`config.mk`:
```
export PLATFORM = asap7
export DESIGN_NAME = mac_dot_sequencer_flat
export DESIGN_NICKNAME = d
export VERILOG_FILES = /design/src/rtl/mac_dot_if.sv /design/src/rtl/mac_dot_sequencer.sv /design/src/flat_wrapper.sv
export SDC_FILE = /design/constraint.sdc
export NUM_CORES = 1
export LEC_CHECK = 0
export BUFFER_PORTS_ARGS = -buffer_cell BUFx2_ASAP7_75t_R
export CORE_UTILIZATION = 30
export CORNER = WC
export CTS_BUF_LIST = BUFx8_ASAP7_75t_R
export DETAILED_ROUTE_END_ITERATION = 10
export PLACE_DENSITY = 0.58
export SLEW_MARGIN = 15
export SYNTH_ARGS = -nofsm -noshare
export SYNTH_HDL_FRONTEND = slang
export SYNTH_SLANG_ARGS = --single-unit
```
`constraint.sdc`:
```
# times in ps, capacitances in fF
create_clock -name clk -period 2250 [get_ports clk]
set_clock_uncertainty 10 [all_clocks]
set_input_delay 337.5 -clock clk [delete_from_list [all_inputs] [get_ports clk]]
set_output_delay 337.5 -clock clk [all_outputs]
set_load 2 [all_outputs]
```
`src/rtl/mac_dot_if.sv`:
```
// Operand/result stream bundle for the dot-product sequencer.
// The master side is the operand source and result consumer; the sequencer is the slave.
interface mac_dot_if #(
  parameter int LEN_W  = 4,
  parameter int DATA_W = 8
);
  logic                  start;
  logic [LEN_W-1:0]      len;
  logic                  in_valid;
  logic                  in_ready;
  logic [DATA_W-1:0]     a;
  logic [DATA_W-1:0]     b;
  logic                  res_valid;
  logic                  res_ready;
  logic [2*DATA_W-1:0]   result;
  logic                  ovf;
  logic                  busy;

  modport master (
    output start, len, in_valid, a, b, res_ready,
    input  in_ready, res_valid, result, ovf, busy
  );

  modport slave (
    input  start, len, in_valid, a, b, res_ready,
    output in_ready, res_valid, result, ovf, busy
  );
endinterface

```
`src/rtl/mac_dot_sequencer.sv`:
```
// Start/length/done sequencer around an 8x8 multiply, 16-bit accumulate datapath.
// Operand pairs stream in one per cycle; the wrapped sum and a sticky carry flag come out.
module mac_dot_sequencer #(
  parameter int LEN_W = 4
) (
  input  logic      clk,
  input  logic      rst,
  mac_dot_if.slave  bus
);
  localparam int DATA_W = 8;
  localparam int ACC_W  = 16;

  typedef enum logic [1:0] {
    S_IDLE  = 2'd0,
    S_RUN   = 2'd1,
    S_DRAIN = 2'd2,
    S_DONE  = 2'd3
  } state_t;

  state_t state_q, state_d;

  logic [LEN_W-1:0]  len_r;
  logic [LEN_W-1:0]  cnt_r;
  logic              in_ready;
  logic              hs;
  logic              last_hs;
  logic              start_acc;

  logic [DATA_W-1:0] a_p1;
  logic [DATA_W-1:0] b_p1;
  logic              vld_p1;

  logic [ACC_W-1:0]  acc_p2;
  logic              ovf_p2;
  logic [ACC_W:0]    sum_p1;

  // Full-width product added to the accumulator; bit ACC_W is the carry out.
  function automatic logic [ACC_W:0] acc_add(
    input logic [ACC_W-1:0]  acc,
    input logic [DATA_W-1:0] x,
    input logic [DATA_W-1:0] y
  );
    logic [ACC_W-1:0] prod;
    prod = {{(ACC_W-DATA_W){1'b0}}, x} * {{(ACC_W-DATA_W){1'b0}}, y};
    return {1'b0, acc} + {1'b0, prod};
  endfunction

  assign hs      = bus.in_valid & in_ready;
  // Counter is compared one bit wider so len = 2^LEN_W-1 never aliases to zero.
  assign last_hs = (({1'b0, cnt_r} + (LEN_W+1)'(1)) == {1'b0, len_r});
  assign sum_p1  = acc_add(acc_p2, a_p1, b_p1);

  always_ff @(posedge clk or posedge rst) begin
    if (rst) begin
      state_q <= S_IDLE;
    end else begin
      state_q <= state_d;
    end
  end

  always_comb begin
    state_d   = state_q;
    in_ready  = 1'b0;
    start_acc = 1'b0;
    case (state_q)
      S_IDLE: begin
        if (bus.start) begin
          start_acc = 1'b1;
          state_d   = (bus.len == '0) ? S_DONE : S_RUN;
        end
      end
      S_RUN: begin
        in_ready = 1'b1;
        if (hs && last_hs) begin
          state_d = S_DRAIN;
        end
      end
      S_DRAIN: begin
        state_d = S_DONE;
      end
      S_DONE: begin
        if (bus.res_ready) begin
          state_d = S_IDLE;
        end
      end
      default: begin
        state_d = S_IDLE;
      end
    endcase
  end

  // Stage p0 -> p1: operand capture on handshake, pair counting.
  always_ff @(posedge clk or posedge rst) begin
    if (rst) begin
      len_r  <= '0;
      cnt_r  <= '0;
      vld_p1 <= 1'b0;
      a_p1   <= '0;
      b_p1   <= '0;
    end else if (start_acc) begin
      len_r  <= bus.len;
      cnt_r  <= '0;
      vld_p1 <= 1'b0;
    end else begin
      vld_p1 <= hs;
      if (hs) begin
        a_p1  <= bus.a;
        b_p1  <= bus.b;
        cnt_r <= cnt_r + LEN_W'(1);
      end
    end
  end

  // Stage p1 -> p2: multiply-accumulate; the accumulator doubles as the result register.
  always_ff @(posedge clk or posedge rst) begin
    if (rst) begin
      acc_p2 <= '0;
      ovf_p2 <= 1'b0;
    end else if (start_acc) begin
      acc_p2 <= '0;
      ovf_p2 <= 1'b0;
    end else if (vld_p1) begin
      acc_p2 <= sum_p1[ACC_W-1:0];
      ovf_p2 <= ovf_p2 | sum_p1[ACC_W];
    end
  end

  assign bus.in_ready  = in_ready;
  assign bus.res_valid = (state_q == S_DONE);
  assign bus.result    = acc_p2;
  assign bus.ovf       = ovf_p2;
  assign bus.busy      = (state_q != S_IDLE);

endmodule
```
`src/flat_wrapper.sv`:
```
// flat-port wrapper written by rule: the top's interface ports become plain ports
module mac_dot_sequencer_flat 
#(
  parameter int LEN_W = 4
)
  (clk, rst, bus_start, bus_len, bus_in_valid, bus_a, bus_b, bus_res_ready, bus_in_ready, bus_res_valid, bus_result, bus_ovf, bus_busy);
  mac_dot_if #(.LEN_W(LEN_W)) bus_i ();
  input  logic clk;
  input  logic rst;
  input wire logic [$bits(bus_i.start)-1:0] bus_start;
  input wire logic [$bits(bus_i.len)-1:0] bus_len;
  input wire logic [$bits(bus_i.in_valid)-1:0] bus_in_valid;
  input wire logic [$bits(bus_i.a)-1:0] bus_a;
  input wire logic [$bits(bus_i.b)-1:0] bus_b;
  input wire logic [$bits(bus_i.res_ready)-1:0] bus_res_ready;
  output wire logic [$bits(bus_i.in_ready)-1:0] bus_in_ready;
  output wire logic [$bits(bus_i.res_valid)-1:0] bus_res_valid;
  output wire logic [$bits(bus_i.result)-1:0] bus_result;
  output wire logic [$bits(bus_i.ovf)-1:0] bus_ovf;
  output wire logic [$bits(bus_i.busy)-1:0] bus_busy;
  assign bus_i.start = bus_start;
  assign bus_i.len = bus_len;
  assign bus_i.in_valid = bus_in_valid;
  assign bus_i.a = bus_a;
  assign bus_i.b = bus_b;
  assign bus_i.res_ready = bus_res_ready;
  assign bus_in_ready = bus_i.in_ready;
  assign bus_res_valid = bus_i.res_valid;
  assign bus_result = bus_i.result;
  assign bus_ovf = bus_i.ovf;
  assign bus_busy = bus_i.busy;
  mac_dot_sequencer #(.LEN_W(LEN_W)) u_core (.clk(clk), .rst(rst), .bus(bus_i));
endmodule
```
**Word level (Yosys, flattened, before mapping)**

Index checks and enable logic that the tools add are counted.

- Output and inout port bits: 20
- Input bits: 25
- Bits in registers: 44
- Word-level logic and storage cells: 45

- $mul: 1
- Muxes and demuxes: 15
- Reductions and logical operators: 8
- Equal/unequal tests: 7
- Bitwise logic cells: 3
- $add $sub $neg: 3

Operators by type and width:

| kind | number |
|---|---|
| 16-bit two-way mux | 2 |
| 16-bit by 16-bit adder with 17-bit output | 1 |
| 8-bit by 8-bit multiplier with 16-bit output | 1 |
| 2-bit two-way mux | 4 |
| 4-bit two-way mux | 2 |
| 2-bit one-hot mux with 4 select lines | 1 |
| 1-bit two-way mux | 6 |
| 2-bit nonzero test | 3 |
| 4-bit by 1-bit adder with 5-bit output (second input constant) | 1 |
| 5-bit by 4-bit equality test with 1-bit output | 1 |
| 4-bit by 1-bit adder with 4-bit output (second input constant) | 1 |
| 2-bit equality test (second input constant) | 2 |
| 4-bit zero test | 1 |
| 2-bit != test (second input constant) | 2 |
| 3-bit AND reduction | 1 |
| 2-bit by 1-bit equality test with 1-bit output (second input constant) | 1 |
| 2-bit zero test | 1 |
| 2-bit by 1-bit != test with 1-bit output (second input constant) | 1 |
| 2-bit AND reduction | 1 |
| 1-bit bitwise AND | 1 |
| 1-bit logical AND | 1 |
| 1-bit inverter | 1 |
| 1-bit bitwise OR | 1 |

**Depth between registers and ports, before layout**

Gate-level depths: netlist of run 1.

- Depth in word-level cells: 6
- Depth in mapped cells: 20
- Depth with buffers taken out: 19

**Least setup slack after synthesis of run 1**

OpenSTA, ideal clock, no wires.

- Kind: register -> register
- Start point: reg u_core.a_p1[6]
- End point: reg u_core.acc_p2[14] (netlist: u_core.bus.result[14])
- Data arrival time: 1,060.1 ps
- Library setup time: 38.3 ps
- Data required time: 2,201.7 ps
- Cell stages (with the launch flop): 20
- Setup slack: 1,141.7 ps
- Period minus slack after synthesis: 1,108.3 ps
- Path buffers: 1
- Cell sequence: DFFASRHQNx1 BUFx2 OR2x2 FAx1 FAx1 INVx1 FAx1 INVx1 FAx1 AO221x1 AO21x1 OA21x2 FAx1 INVx1 MAJx2 MAJx2 AO211x2 OA211x2 OR4x1 NAND3x1

- Cells in the longest elaborated chain, start to end: 4

Ends and longest elaborated chain:

| item | line | source |
|---|---|---|
| start: declaration | mac_dot_sequencer.sv:29 | `logic [DATA_W-1:0] a_p1;` |
| start signal: assignment | mac_dot_sequencer.sv:107 | `a_p1 <= bus.a;` |
| 8-bit by 8-bit multiplier with 16-bit output | mac_dot_sequencer.sv:44 | `prod = {{(ACC_W-DATA_W){1'b0}}, x} * {{(ACC_W-DATA_W){1'b0}}, y};` |
| 16-bit by 16-bit adder with 17-bit output | mac_dot_sequencer.sv:45 | `return {1'b0, acc} + {1'b0, prod};` |
| 16-bit two-way mux | mac_dot_sequencer.sv:122 | `end else if (vld_p1) begin` |
| 16-bit two-way mux | mac_dot_sequencer.sv:119 | `end else if (start_acc) begin` |
| end signal: assignment | mac_dot_sequencer.sv:123 | `acc_p2 <= sum_p1[ACC_W-1:0];` |
| end: declaration | mac_dot_sequencer.sv:33 | `logic [ACC_W-1:0] acc_p2;` |

Every way passes these cells. The select of a mux whose other input is x is not followed.
A chain may end at the register's enable or synchronous reset.

**Worst setup path in the final report of run 1**

Ends and elaborated chain as after synthesis.

==> results of run 1 <==
==> logic make-up after synthesis <==
family | count (synthesis) | synth area share [%]
other | 1 | 0.0674
adder cells (fa/ha/maj) | 57 | 17.0
AND/OR/NAND/NOR | 164 | 22.6
flip-flops | 44 | 25.7
AO/OA/AOI/OAI | 81 | 14.1
buffers and inverters | 120 | 9.78
XOR/XNOR | 43 | 10.7
==> worst paths after layout <==
kind                       cells past startpoint  slack (ps)               endpoint      startpoint
hold / removal                                 2          97         u_core.bus.ovf  u_core.bus.ovf
max in group asynchronous                      3        1782  u_core.bus.result[14]             rst
setup reg to reg                              18        1050  u_core.bus.result[14]  u_core.a_p1[6]
hold reg to reg                                2          97         u_core.bus.ovf  u_core.bus.ovf
min in group asynchronous                      2         276         u_core.a_p1[0]             rst
setup / recovery                              18        1050  u_core.bus.result[14]  u_core.a_p1[6]
==> cells in the final DEF, fill, tap and decap left out, types with 3 or more instances in the layout <==
| cell type | instances |
|---|---|
| XOR2x2 | 6 |
| AOI21x1 | 5 |
| BUFx8 | 5 |
| FAx1 | 49 |
| DFFASRHQNx1 | 44 |
| OR2x2 | 33 |
| NOR2x1 | 52 |
| AO221x1 | 3 |
| AND3x1 | 4 |
| MAJx2 | 8 |
| XNOR2x1 | 4 |
| NAND2x1 | 30 |
| AO21x1 | 18 |
| BUFx2 | 47 |
| OA211x2 | 9 |
| TIEHIx1 | 44 |
| OAI21x1 | 7 |
| OA22x2 | 3 |
| OR3x1 | 14 |
| XNOR2x2 | 33 |
| OA21x2 | 25 |
| INVx1 | 83 |
| AO32x1 | 5 |
| AND2x2 | 23 |
==> per-stage QoR <==
step / utilization (%) / cell area [sq um]
4_1_cts: 33.6 / 71.7
3_3_place_gp: 33.1 / 70.7
5_1_grt: 33.6 / 71.7
6_report: 33.6 / 71.7
3_5_place_dp: 33.1 / 70.7
2_1_floorplan: - / 66.7
==> area by class of cell <==
class	instances	area [sq um]	area share (%)
Tie cell	44	1.92	2.68
Sequential cell	44	16.7	23.3
Tap cell	108	3.15	4.39
Multi-Input combinational cell	345	41.8	58.3
Inverter	84	3.69	5.15
Clock inverter	2	0.146	0.203
Timing Repair Buffer	47	3.43	4.78
Clock buffer	5	0.875	1.22
==> per-layer routing <==
layer,routed length [um],up-vias
M7,0,-
M6,0,0
M5,41,0
M4,86,39
M3,605,188
M2,438,2408
M1,-,1535
==> state kept, by name, indices dropped and copies added, names as in the netlist <==
name               flops
u_core.len_r           4
u_core.bus.ovf         1
u_core.state_q         2
u_core.a_p1            8
u_core.vld_p1          1
u_core.bus.result     16
u_core.cnt_r           4
u_core.b_p1            8
==> critical path: stages (launching register included) <==
cell and delay (ps):
DFFASRHQNx1 154, OR2x2 69, FAx1 90, FAx1 77
INVx1 29, FAx1 58, INVx1 30, FAx1 147
AO221x1 76, AO21x1 36, OA21x2 28, FAx1 45
INVx1 30, MAJx2 48, MAJx2 50, AO211x2 43
OA211x2 61, OR4x1 65, NAND3x1 24
==> metrics.md, run 1 <==
| Metric | Value |
|---|---|
| Synth top cells by count | 84 x INVx1, 52 x NOR2x1, 49 x FAx1, 44 x DFFASRHQNx1 |
| CTS tree | done |
| M4 usage | 1.45% |
| TritonRoute pass-1 iters | 4 |
| Count leader, synth | INVx1 |
| Synth top area share | 25.7% |
| CP Launch Type | flop |
| Post-CTS sizing | 0 |
| Fillers | 1,009 |
| Total grt overflow | 0 |
| Number of setup buffers added after CTS | 0 |
| Post-route ant nets | 0 |
| RSZ-0062 raised after global routing | no |
| Area Growth Syn to Fin | 10.5% |
| Vias per inst | 6.14 |
| M3 Use GR | 10.9% |
| Setup Slack @ Placement | 1047 ps |
| Layout Cells excl Fill | 679 |
| Antenna cell count | 0 |
| Synth Instances | 510 |
| Sink Count | 44 |
| Highest clock rate | 833 MHz |
| Vias in the first global route | 4,081 |
| Primary FF master, synth | DFFASRHQNx1 |
| YS warnings | 1 |
| Final Hold Fails | 0 |
| Crit Path Class | flop to flop |
| Largest net degree at the start of global routing | 35 |
| Clock slew at reported path FFs | 26 ps |
| DIE AREA | 279 sq um |
| HP Class | flop to flop |
| First-pass GRT wire length | 1950 um |
| CP Data Required Time | 2280 ps |
| Cell count after placement | 672 |
| CTS Buf Count | 5 |
| Final WS setup | 1050 ps |
| Via count | 4,170 |
| Root Driver | BUFx8 |
| Avg Inst Size Synth | 0.127 sq um |
| Synth area leader | DFFASRHQNx1 |
| H-tree level count | 2 |
| Fin crit share | 53.3% |
| Worst-case clock buffer depth | 2 |
| Worst-margin pin slew | 249 ps |
| TNS Setup | 0 ps |
| DRT Wirelength | 1170 um |
| Initial Util | 30.4% |
| WP data arrival | 1231 ps |
| Top post-synthesis cells by area | DFFASRHQNx1 26%, FAx1 15%, XNOR2x2 8.2% |
| Fin crit period | 1200 ps |
| Gpl congestion | 0.607 |
| Number of port buffers | 44 |
| Count of different cell masters after synthesis | 34 |
| Final slew viol count | 0 |
| Total GRT Usage | 5.32% |
| Ys async rst share | 100% |
| FF+latch count, synth | 44 |
| Hold Buf Count CTS | 0 |
| Detail Placement HPWL | 968 um |
| Die X-Extent | 16.7 um |
| Post-synthesis cell area | 64.9 sq um |
| DR iter-0 viols | 86 |
| I/O pin total | 45 |
| GR M2 Demand/Resource | 11.9% |
| Core area | 213 sq um |
| Status | completed |
| Register area share after synthesis | 25.7% |
| Clk Latency, worst-skew pair | 71 ps |
| NumNets Final | 645 |
| WL per Instance | 1.73 um |
| Share of layout cells above drive strength 1 | 35.2% |
| CP Max Fanout | 10 |
| Max_cap viols | 0 |
| Chip Height | 16.7 um |
| Number of setup violations in the final report | 0 |
| CP endpoint kind | flop |
| Post-route DRC | 0 |
| Global routing's busiest layer | M2 |
| Relative slew slack | 22.3% |
| Cell row count | 54 |
| Smallest hold slack | 97.0 ps |
Power of run 1 is left out: the tool's default activity adds up to more than one toggle a clock period on the data nets, which glitch-free logic cannot reach.
==> inputs of run 2 (changes only) <==
--- a/config.mk
+++ b/config.mk
@@ -5,12 +5,13 @@
 export SDC_FILE = /design/constraint.sdc
 export NUM_CORES = 1
 export LEC_CHECK = 0
+export ABC_AREA = 1
 export BUFFER_PORTS_ARGS = -buffer_cell BUFx2_ASAP7_75t_R
 export CORE_UTILIZATION = 30
 export CORNER = WC
 export CTS_BUF_LIST = BUFx8_ASAP7_75t_R
 export DETAILED_ROUTE_END_ITERATION = 10
-export PLACE_DENSITY = 0.58
+export PLACE_DENSITY = 0.6
 export SLEW_MARGIN = 15
 export SYNTH_ARGS = -nofsm -noshare
 export SYNTH_HDL_FRONTEND = slang
==> constraint.sdc (replaced) <==
# times in ps, capacitances in fF
create_clock -name clk -period 1070 [get_ports clk]
set_clock_uncertainty 10 [all_clocks]
set_input_delay 160.5 -clock clk [delete_from_list [all_inputs] [get_ports clk]]
set_output_delay 160.5 -clock clk [all_outputs]
set_load 2 [all_outputs]
==> metrics.md, run 2 <==
| Metric | Value |
|---|---|
| CP Max Fanout | 9 (was 10) |
| Fillers | 1,064 (was 1,009) |
| Post-synthesis cell area | 63.8 sq um (was 64.9 sq um) |
| Cell row count | 53 (was 54) |
| Count of different cell masters after synthesis | 32 (was 34) |
| Top post-synthesis cells by area | DFFASRHQNx1 26%, FAx1 16%, NOR2x1 12% (was DFFASRHQNx1 26%, FAx1 15%, XNOR2x2 8.2%) |
| Post-route ant nets | 0 (unchanged) |
| Max FFs per register | 16 (unchanged) |
| Chip Height | 16.6 um (was 16.7 um) |
| DIE AREA | 275 sq um (was 279 sq um) |
| Most common cell after layout, fill and taps aside | INVx1 (unchanged) |
| Clock slew at reported path FFs | 26 ps (about the same) |
| Vias per inst | 5.72 (was 6.14) |
| H-tree level count | 2 (unchanged) |
| Post-route DRC | 0 (unchanged) |
| Final Hold Fails | 0 (unchanged) |
| CTS tree | done (unchanged) |
| First-pass GRT wire length | 1920 um (was 1950 um) |
| TritonRoute pass-1 iters | 4 (unchanged) |
| Worst-margin pin slew | 238 ps (was 249 ps) |
| I/O pin total | 45 (unchanged) |
| Number of setup violations in the final report | 0 (unchanged) |
| TNS Setup | 0 ps (unchanged) |
| DRT Wirelength | 1140 um (was 1170 um) |
| DR iter-0 viols | 100 (was 86) |
| Sink Count | 44 (unchanged) |
| CP Data Required Time | 1098 ps (was 2280 ps) |
| Fin crit period | 1006 ps (was 1200 ps) |
| Area Growth Syn to Fin | 12.9% (was 10.5%) |
| Avg Inst Size Synth | 0.122 sq um (was 0.127 sq um) |
| WP data arrival | 1035 ps (was 1231 ps) |
| Number of setup buffers added after CTS | 0 (unchanged) |
| Total grt overflow | 0 (unchanged) |
| Synth top cells by count | 108 x INVx1, 90 x NOR2x1, 49 x FAx1, 44 x DFFASRHQNx1, 38 x NAND2x1 (was 84 x INVx1, 52 x NOR2x1, 49 x FAx1, 44 x DFFASRHQNx1) |
| Number of port buffers | 44 (unchanged) |
| Ys async rst share | 100% (unchanged) |
| Detail Placement HPWL | 974 um (was 968 um) |
| Highest clock rate | 994 MHz (was 833 MHz) |
| WL per Instance | 1.61 um (was 1.73 um) |
| Gpl congestion | 0.563 (was 0.607) |
| CTS Buf Count | 5 (unchanged) |
| Critical path buffers and inverters | 3 (unchanged) |
| Status | completed (unchanged) |
| Multi-input logic area | 39.9 sq um (was 41.8 sq um) |
| Relative slew slack | 25.6% (was 22.3%) |
| Antenna cell count | 0 (unchanged) |
| Largest stage delay, worst path | 181 ps (was 154 ps) |
| Final slew viol count | 0 (unchanged) |
| Die X-Extent | 16.6 um (was 16.7 um) |
| Clk Latency, worst-skew pair | 72 ps (was 71 ps) |
| NumNets Final | 674 (was 645) |
| Storage element area | 16.7 sq um (unchanged) |
| CP delay by family, top | adder cells (unchanged) |
| Largest net degree at the start of global routing | 35 (unchanged) |
| Vias in the first global route | 3,926 (was 4,081) |
| Crit Path Class | flop to flop (unchanged) |
| Critical path's slowest cell | FAx1 (was DFFASRHQNx1) |
| Synth area leader | DFFASRHQNx1 (unchanged) |
| Core area | 208 sq um (was 213 sq um) |
| CP Launch Type | flop (unchanged) |
| FF+latch count, synth | 44 (unchanged) |
| CP Cell Sequence | OR2x2 -> FAx1 -> NAND2x1 -> INVx1 -> FAx1 -> MAJx2 -> AOI21x1 -> INVx1 -> FAx1 -> AO21x1 -> INVx1 -> NOR2x1 -> OAI21x1 -> NAND2x1 -> AOI21x1 -> OAI21x1 (was OR2x2 -> FAx1 -> FAx1 -> INVx1 -> FAx1 -> INVx1 -> FAx1 -> AO221x1 -> AO21x1 -> OA21x2 -> FAx1 -> INVx1 -> MAJx2 -> MAJx2 -> AO211x2 -> OA211x2 -> OR4x1 -> NAND3x1) |
| Fin crit share | 94.1% (was 53.3%) |
| YS warnings | 1 (unchanged) |
| Post-CTS sizing | 0 (unchanged) |
| Synth Instances | 521 (was 510) |
| Max_cap viols | 0 (unchanged) |
| Worst-case clock buffer depth | 2 (unchanged) |
| Total GRT Usage | 5.35% (was 5.32%) |
| RSZ-0062 raised after global routing | no (unchanged) |
| Via count | 4,046 (was 4,170) |
| Primary FF master, synth | DFFASRHQNx1 (unchanged) |
| Root Driver | BUFx8 (unchanged) |
| HP Class | flop to flop (unchanged) |
| CP endpoint kind | flop (unchanged) |
| Hold Buf Count CTS | 0 (unchanged) |
| Register area share after synthesis | 26.1% (was 25.7%) |
| Most frequent cells in the layout | 107 x INVx1, 90 x NOR2x1, 60 x BUFx2 (was 83 x INVx1, 52 x NOR2x1, 49 x FAx1) |
| Initial Util | 30.7% (was 30.4%) |
| Share of layout cells above drive strength 1 | 23.6% (was 35.2%) |
| Synth top area share | 26.1% (was 25.7%) |
| Count leader, synth | INVx1 (unchanged) |
## run 2: changes by cell type in the layout (fill, tap and decap cells not counted), moves of 23 or more
cell,change
XNOR2x2,-30
OA21x2,-23
NOR2x1,+38
XOR2x2,+28
OR2x2,-28
INVx1,+24
## run 2: area by class of cell
type | count | area share (%)
Clock buffer | 5 | 1.21
Sequential cell | 44 | 23.2
Tie cell | 44 | 2.67
Inverter | 110 | 6.74
Timing Repair Buffer | 60 | 6.07
Tap cell | 106 | 4.29
Multi-Input combinational cell | 335 | 55.5
Clock inverter | 3 | 0.385
## run 2: cell families after synthesis
family | Yosys count | share of synthesized area [%]
fa+ha+maj | 53 | 16.5
xor+xnor | 39 | 9.85
other cells | 1 | 0.0686
simple gates | 167 | 23.5
flops | 44 | 26.1
buf+inv | 141 | 11.2
compound gates | 76 | 12.8
## run 2: through the flow
stage / worst slack, ps / std cells / util (%) / hold slack (ps) / cell area (sq um)
6_report: 63.6 / 707 / 34.6 / 74.0 / 72.0
5_1_grt: 1.85 / 707 / 34.6 / 76.2 / 72.0
4_1_cts: 52.9 / 707 / 34.6 / 74.2 / 72.0
3_5_place_dp: 51.9 / 699 / 34.1 / 74.2 / 70.9
3_3_place_gp: 68.8 / 699 / 34.1 / 73.2 / 70.9
2_1_floorplan: 21.0 / 564 / - / 69.0 / 65.7
## run 2: path summary, 6_finish.rpt
path,start,endpoint,slack [ps],cells past startpoint
max,u_core.a_p1[1],u_core.bus.ovf,64,16
min,u_core.bus.result[2],u_core.bus.result[2],74,1
max reg2reg,u_core.a_p1[1],u_core.bus.ovf,64,16
min reg2reg,u_core.bus.result[2],u_core.bus.result[2],74,1
max in group asynchronous,rst,u_core.bus.result[4],786,3
min in group asynchronous,rst,u_core.b_p1[6],104,2
## run 2: routing by layer
layer | wire [um] | up-vias | track usage [%]
M3 | 548 | 145 | 10.3
M2 | 491 | 2318 | 13.1
M6 | 0 | 0 | 0
M5 | 22 | 0 | 1.21
M1 | - | 1555 | -
M7 | 0 | - | 0
M4 | 73 | 28 | 1.55
Power of run 2 is left out for the same reason.
==> inputs of run 3 (changes only) <==
--- a/config.mk
+++ b/config.mk
@@ -11,6 +11,7 @@
 export CORNER = WC
 export CTS_BUF_LIST = BUFx8_ASAP7_75t_R
 export DETAILED_ROUTE_END_ITERATION = 10
+export HOLD_SLACK_MARGIN = 12.0
 export PLACE_DENSITY = 0.6
 export SLEW_MARGIN = 15
 export SYNTH_ARGS = -nofsm -noshare
==> constraint.sdc (replaced) <==
# times in ps, capacitances in fF
create_clock -name clk -period 820 [get_ports clk]
set_clock_uncertainty 10 [all_clocks]
set_input_delay 123 -clock clk [delete_from_list [all_inputs] [get_ports clk]]
set_output_delay 123 -clock clk [all_outputs]
set_load 2 [all_outputs]
==> metrics.md, run 3 (synthesis results as in run 2) <==
| Metric | Value |
|---|---|
| Max FFs per register | 16 (unchanged) |
| CP Max Fanout | 4 (was 9) |
| Largest net degree at the start of global routing | 27 (was 35) |
| Status | finished with violations (was completed) |
| Cell count after placement | 768 (was 699) |
| RSZ-0062 raised after global routing | yes (was no) |
| M3 Use GR | 11.7% (was 10.3%) |
| Relative slew slack | 40.1% (was 25.6%) |
| Fillers | 1,030 (was 1,064) |
| Area Growth Syn to Fin | 27.7% (was 12.9%) |
| H-tree level count | 2 (unchanged) |
| Fin crit period | 920 ps (was 1006 ps) |
| Initial Util | 30.7% (unchanged) |
| Critical path buffers and inverters | 6 (was 3) |
| Worst hold path startpoint | bus_a[0] (was u_core.bus.result[2]) |
| M4 usage | 1.39% (was 1.55%) |
| I/O pin total | 45 (unchanged) |
| Number of port buffers | 44 (unchanged) |
| Detail Placement HPWL | 1040 um (was 974 um) |
| Final Hold Fails | 0 (unchanged) |
| Hold Path Stages | 2 (was 1) |
| CP delay by family, top | adder cells (unchanged) |
| CP Cell Sequence | INVx4 -> BUFx2 -> NAND2x2 -> FAx1 -> INVx1 -> FAx1 -> NAND2x1 -> INVx1 -> FAx1 -> BUFx3 -> MAJx2 -> AOI21x1 -> INVx2 -> FAx1 -> AO21x1 -> NAND2x1 -> AO21x1 -> XOR2x2 -> OAI22x1 (was OR2x2 -> FAx1 -> NAND2x1 -> INVx1 -> FAx1 -> MAJx2 -> AOI21x1 -> INVx1 -> FAx1 -> AO21x1 -> INVx1 -> NOR2x1 -> OAI21x1 -> NAND2x1 -> AOI21x1 -> OAI21x1) |
| Clk Latency, worst-skew pair | 72 ps (about the same) |
| Smallest hold slack | 70.0 ps (was 74.0 ps) |
| Hold Buf Count CTS | 0 (unchanged) |
| DIE AREA | 275 sq um (unchanged) |
| Most frequent CP cell | FAx1 |
| Sink Count | 44 (unchanged) |
| WL per Instance | 1.52 um (was 1.61 um) |
| Post-route ant nets | 0 (unchanged) |
| First-pass GRT wire length | 2050 um (was 1920 um) |
| CTS Buf Count | 5 (unchanged) |
| R2R depth | 19 (was 16) |
| Via count | 4,484 (was 4,046) |
| NumNets Final | 776 (was 674) |
| Clock slew at reported path FFs | 28 ps (was 26 ps) |
| Most frequent cells in the layout | 122 x BUFx2, 100 x INVx1, 87 x NOR2x1 (was 107 x INVx1, 90 x NOR2x1, 60 x BUFx2) |
| TritonRoute pass-1 iters | 4 (unchanged) |
| Crit Path Class | flop to flop (unchanged) |
| CTS tree | done (unchanged) |
| Largest stage delay, worst path | 111 ps (was 181 ps) |
| GR M2 Demand/Resource | 13.1% (about the same) |
| Layout Cells excl Fill | 809 (was 707) |
| Die X-Extent | 16.6 um (unchanged) |
| Antenna cell count | 0 (unchanged) |
| Post-route DRC | 0 (unchanged) |
| Total GRT Usage | 5.66% (was 5.35%) |
| CP Data Required Time | 845 ps (was 1098 ps) |
| Fin crit share | 112% (was 94.1%) |
| Gpl congestion | 0.558 (was 0.563) |
| Worst-margin pin slew | 192 ps (was 238 ps) |
| Max_cap viols | 0 (unchanged) |
| Final slew viol count | 0 (unchanged) |
| Highest clock rate | 1090 MHz (was 994 MHz) |
| DRT Wirelength | 1230 um (was 1140 um) |
| Worst-case clock buffer depth | 2 (unchanged) |
| CP endpoint kind | flop (unchanged) |
| Chip Height | 16.6 um (unchanged) |
| Final WS setup | -100 ps (was 63.6 ps) |
| Worst path depth | 19 (was 16) |
| Hold Path End | u_core.a_p1[0] (was u_core.bus.result[2]) |
| Cell row count | 53 (unchanged) |
| Global routing's busiest layer | M2 (unchanged) |
| Core area | 208 sq um (unchanged) |
| Root Driver | BUFx8 (unchanged) |
| WP data arrival | 945 ps (was 1035 ps) |
| CP Launch Type | flop (unchanged) |
| Failing checks | negative setup slack |
| Critical path's slowest cell | DFFASRHQNx1 (was FAx1) |
| Vias in the first global route | 4,387 (was 3,926) |
| HP Class | input pin to flop (was flop to flop) |
| Total grt overflow | 0 (unchanged) |
| Internal reg-to-reg setup slack | -100 ps (was 64 ps) |
| Final core utilization | 39.2% (was 34.6%) |
| Reg2Reg Capture Point | u_core.bus.result[12] (was u_core.bus.ovf) |
| Number of setup violations in the final report | 9 (was 0) |
| Reg2reg start | u_core.a_p1[4] (was u_core.a_p1[1]) |
| Most common cell after layout, fill and taps aside | BUFx2 (was INVx1) |
| Share of layout cells above drive strength 1 | 36.8% (was 23.6%) |
| DR iter-0 viols | 85 (was 100) |
| Vias per inst | 5.54 (was 5.72) |
[run 3: changes by cell type in the layout (fill, tap and decap cells not counted), sizes merged]
cell	previous run	this run
BUF	65	167
[run 3: repair_timing]
item	4_1_cts	5_1_grt
pin swaps	28	23
gates resized for setup	12	34
cloned	0	0
setup buffers	14	21
setup endpoints to repair	10	10
[run 3: worst max path at each step]
stage,endpoint,slack [ps],start
global route,u_core.bus.result[12],-137,u_core.a_p1[4]
floorplan,u_core.bus.ovf,-188,u_core.a_p1[3]
CTS,u_core.bus.result[12],-109,u_core.a_p1[6]
global placement,u_core.bus.ovf,-126,u_core.a_p1[6]
finish,u_core.bus.result[12],-100,u_core.a_p1[4]
detailed placement,u_core.bus.ovf,-139,u_core.a_p1[3]
[run 3: final cells by class]
cell class | count | area (sq um) | share of cell area (%)
timing repair buffer | 162 | 13.1 | 16.1
clock buffer | 5 | 0.875 | 1.07
multi-input combinational | 335 | 40.4 | 49.6
sequential | 44 | 16.7 | 20.5
tie | 44 | 1.92 | 2.36
inverter | 110 | 5.10 | 6.27
tap | 106 | 3.09 | 3.80
clock inverter | 3 | 0.277 | 0.340
[run 3: per-stage QoR]
step           setup slack (ps)  setup TNS (ps)  cell area (sq um)
6_report                   -100            -669               81.4
2_1_floorplan              -188           -1188               66.2
3_5_place_dp               -139           -1035               76.3
5_1_grt                    -137           -1000               81.4
4_1_cts                    -109            -757               78.8
3_3_place_gp               -126            -897               76.3
[run 3: per-layer routing]
layer  part of all wire [%]  wire length (um)
M3                       52               644
M4                      5.8                72
M7                        0                 0
M5                      1.9                24
M2                       40               491
M6                        0                 0
Power of run 3 is left out for the same reason.
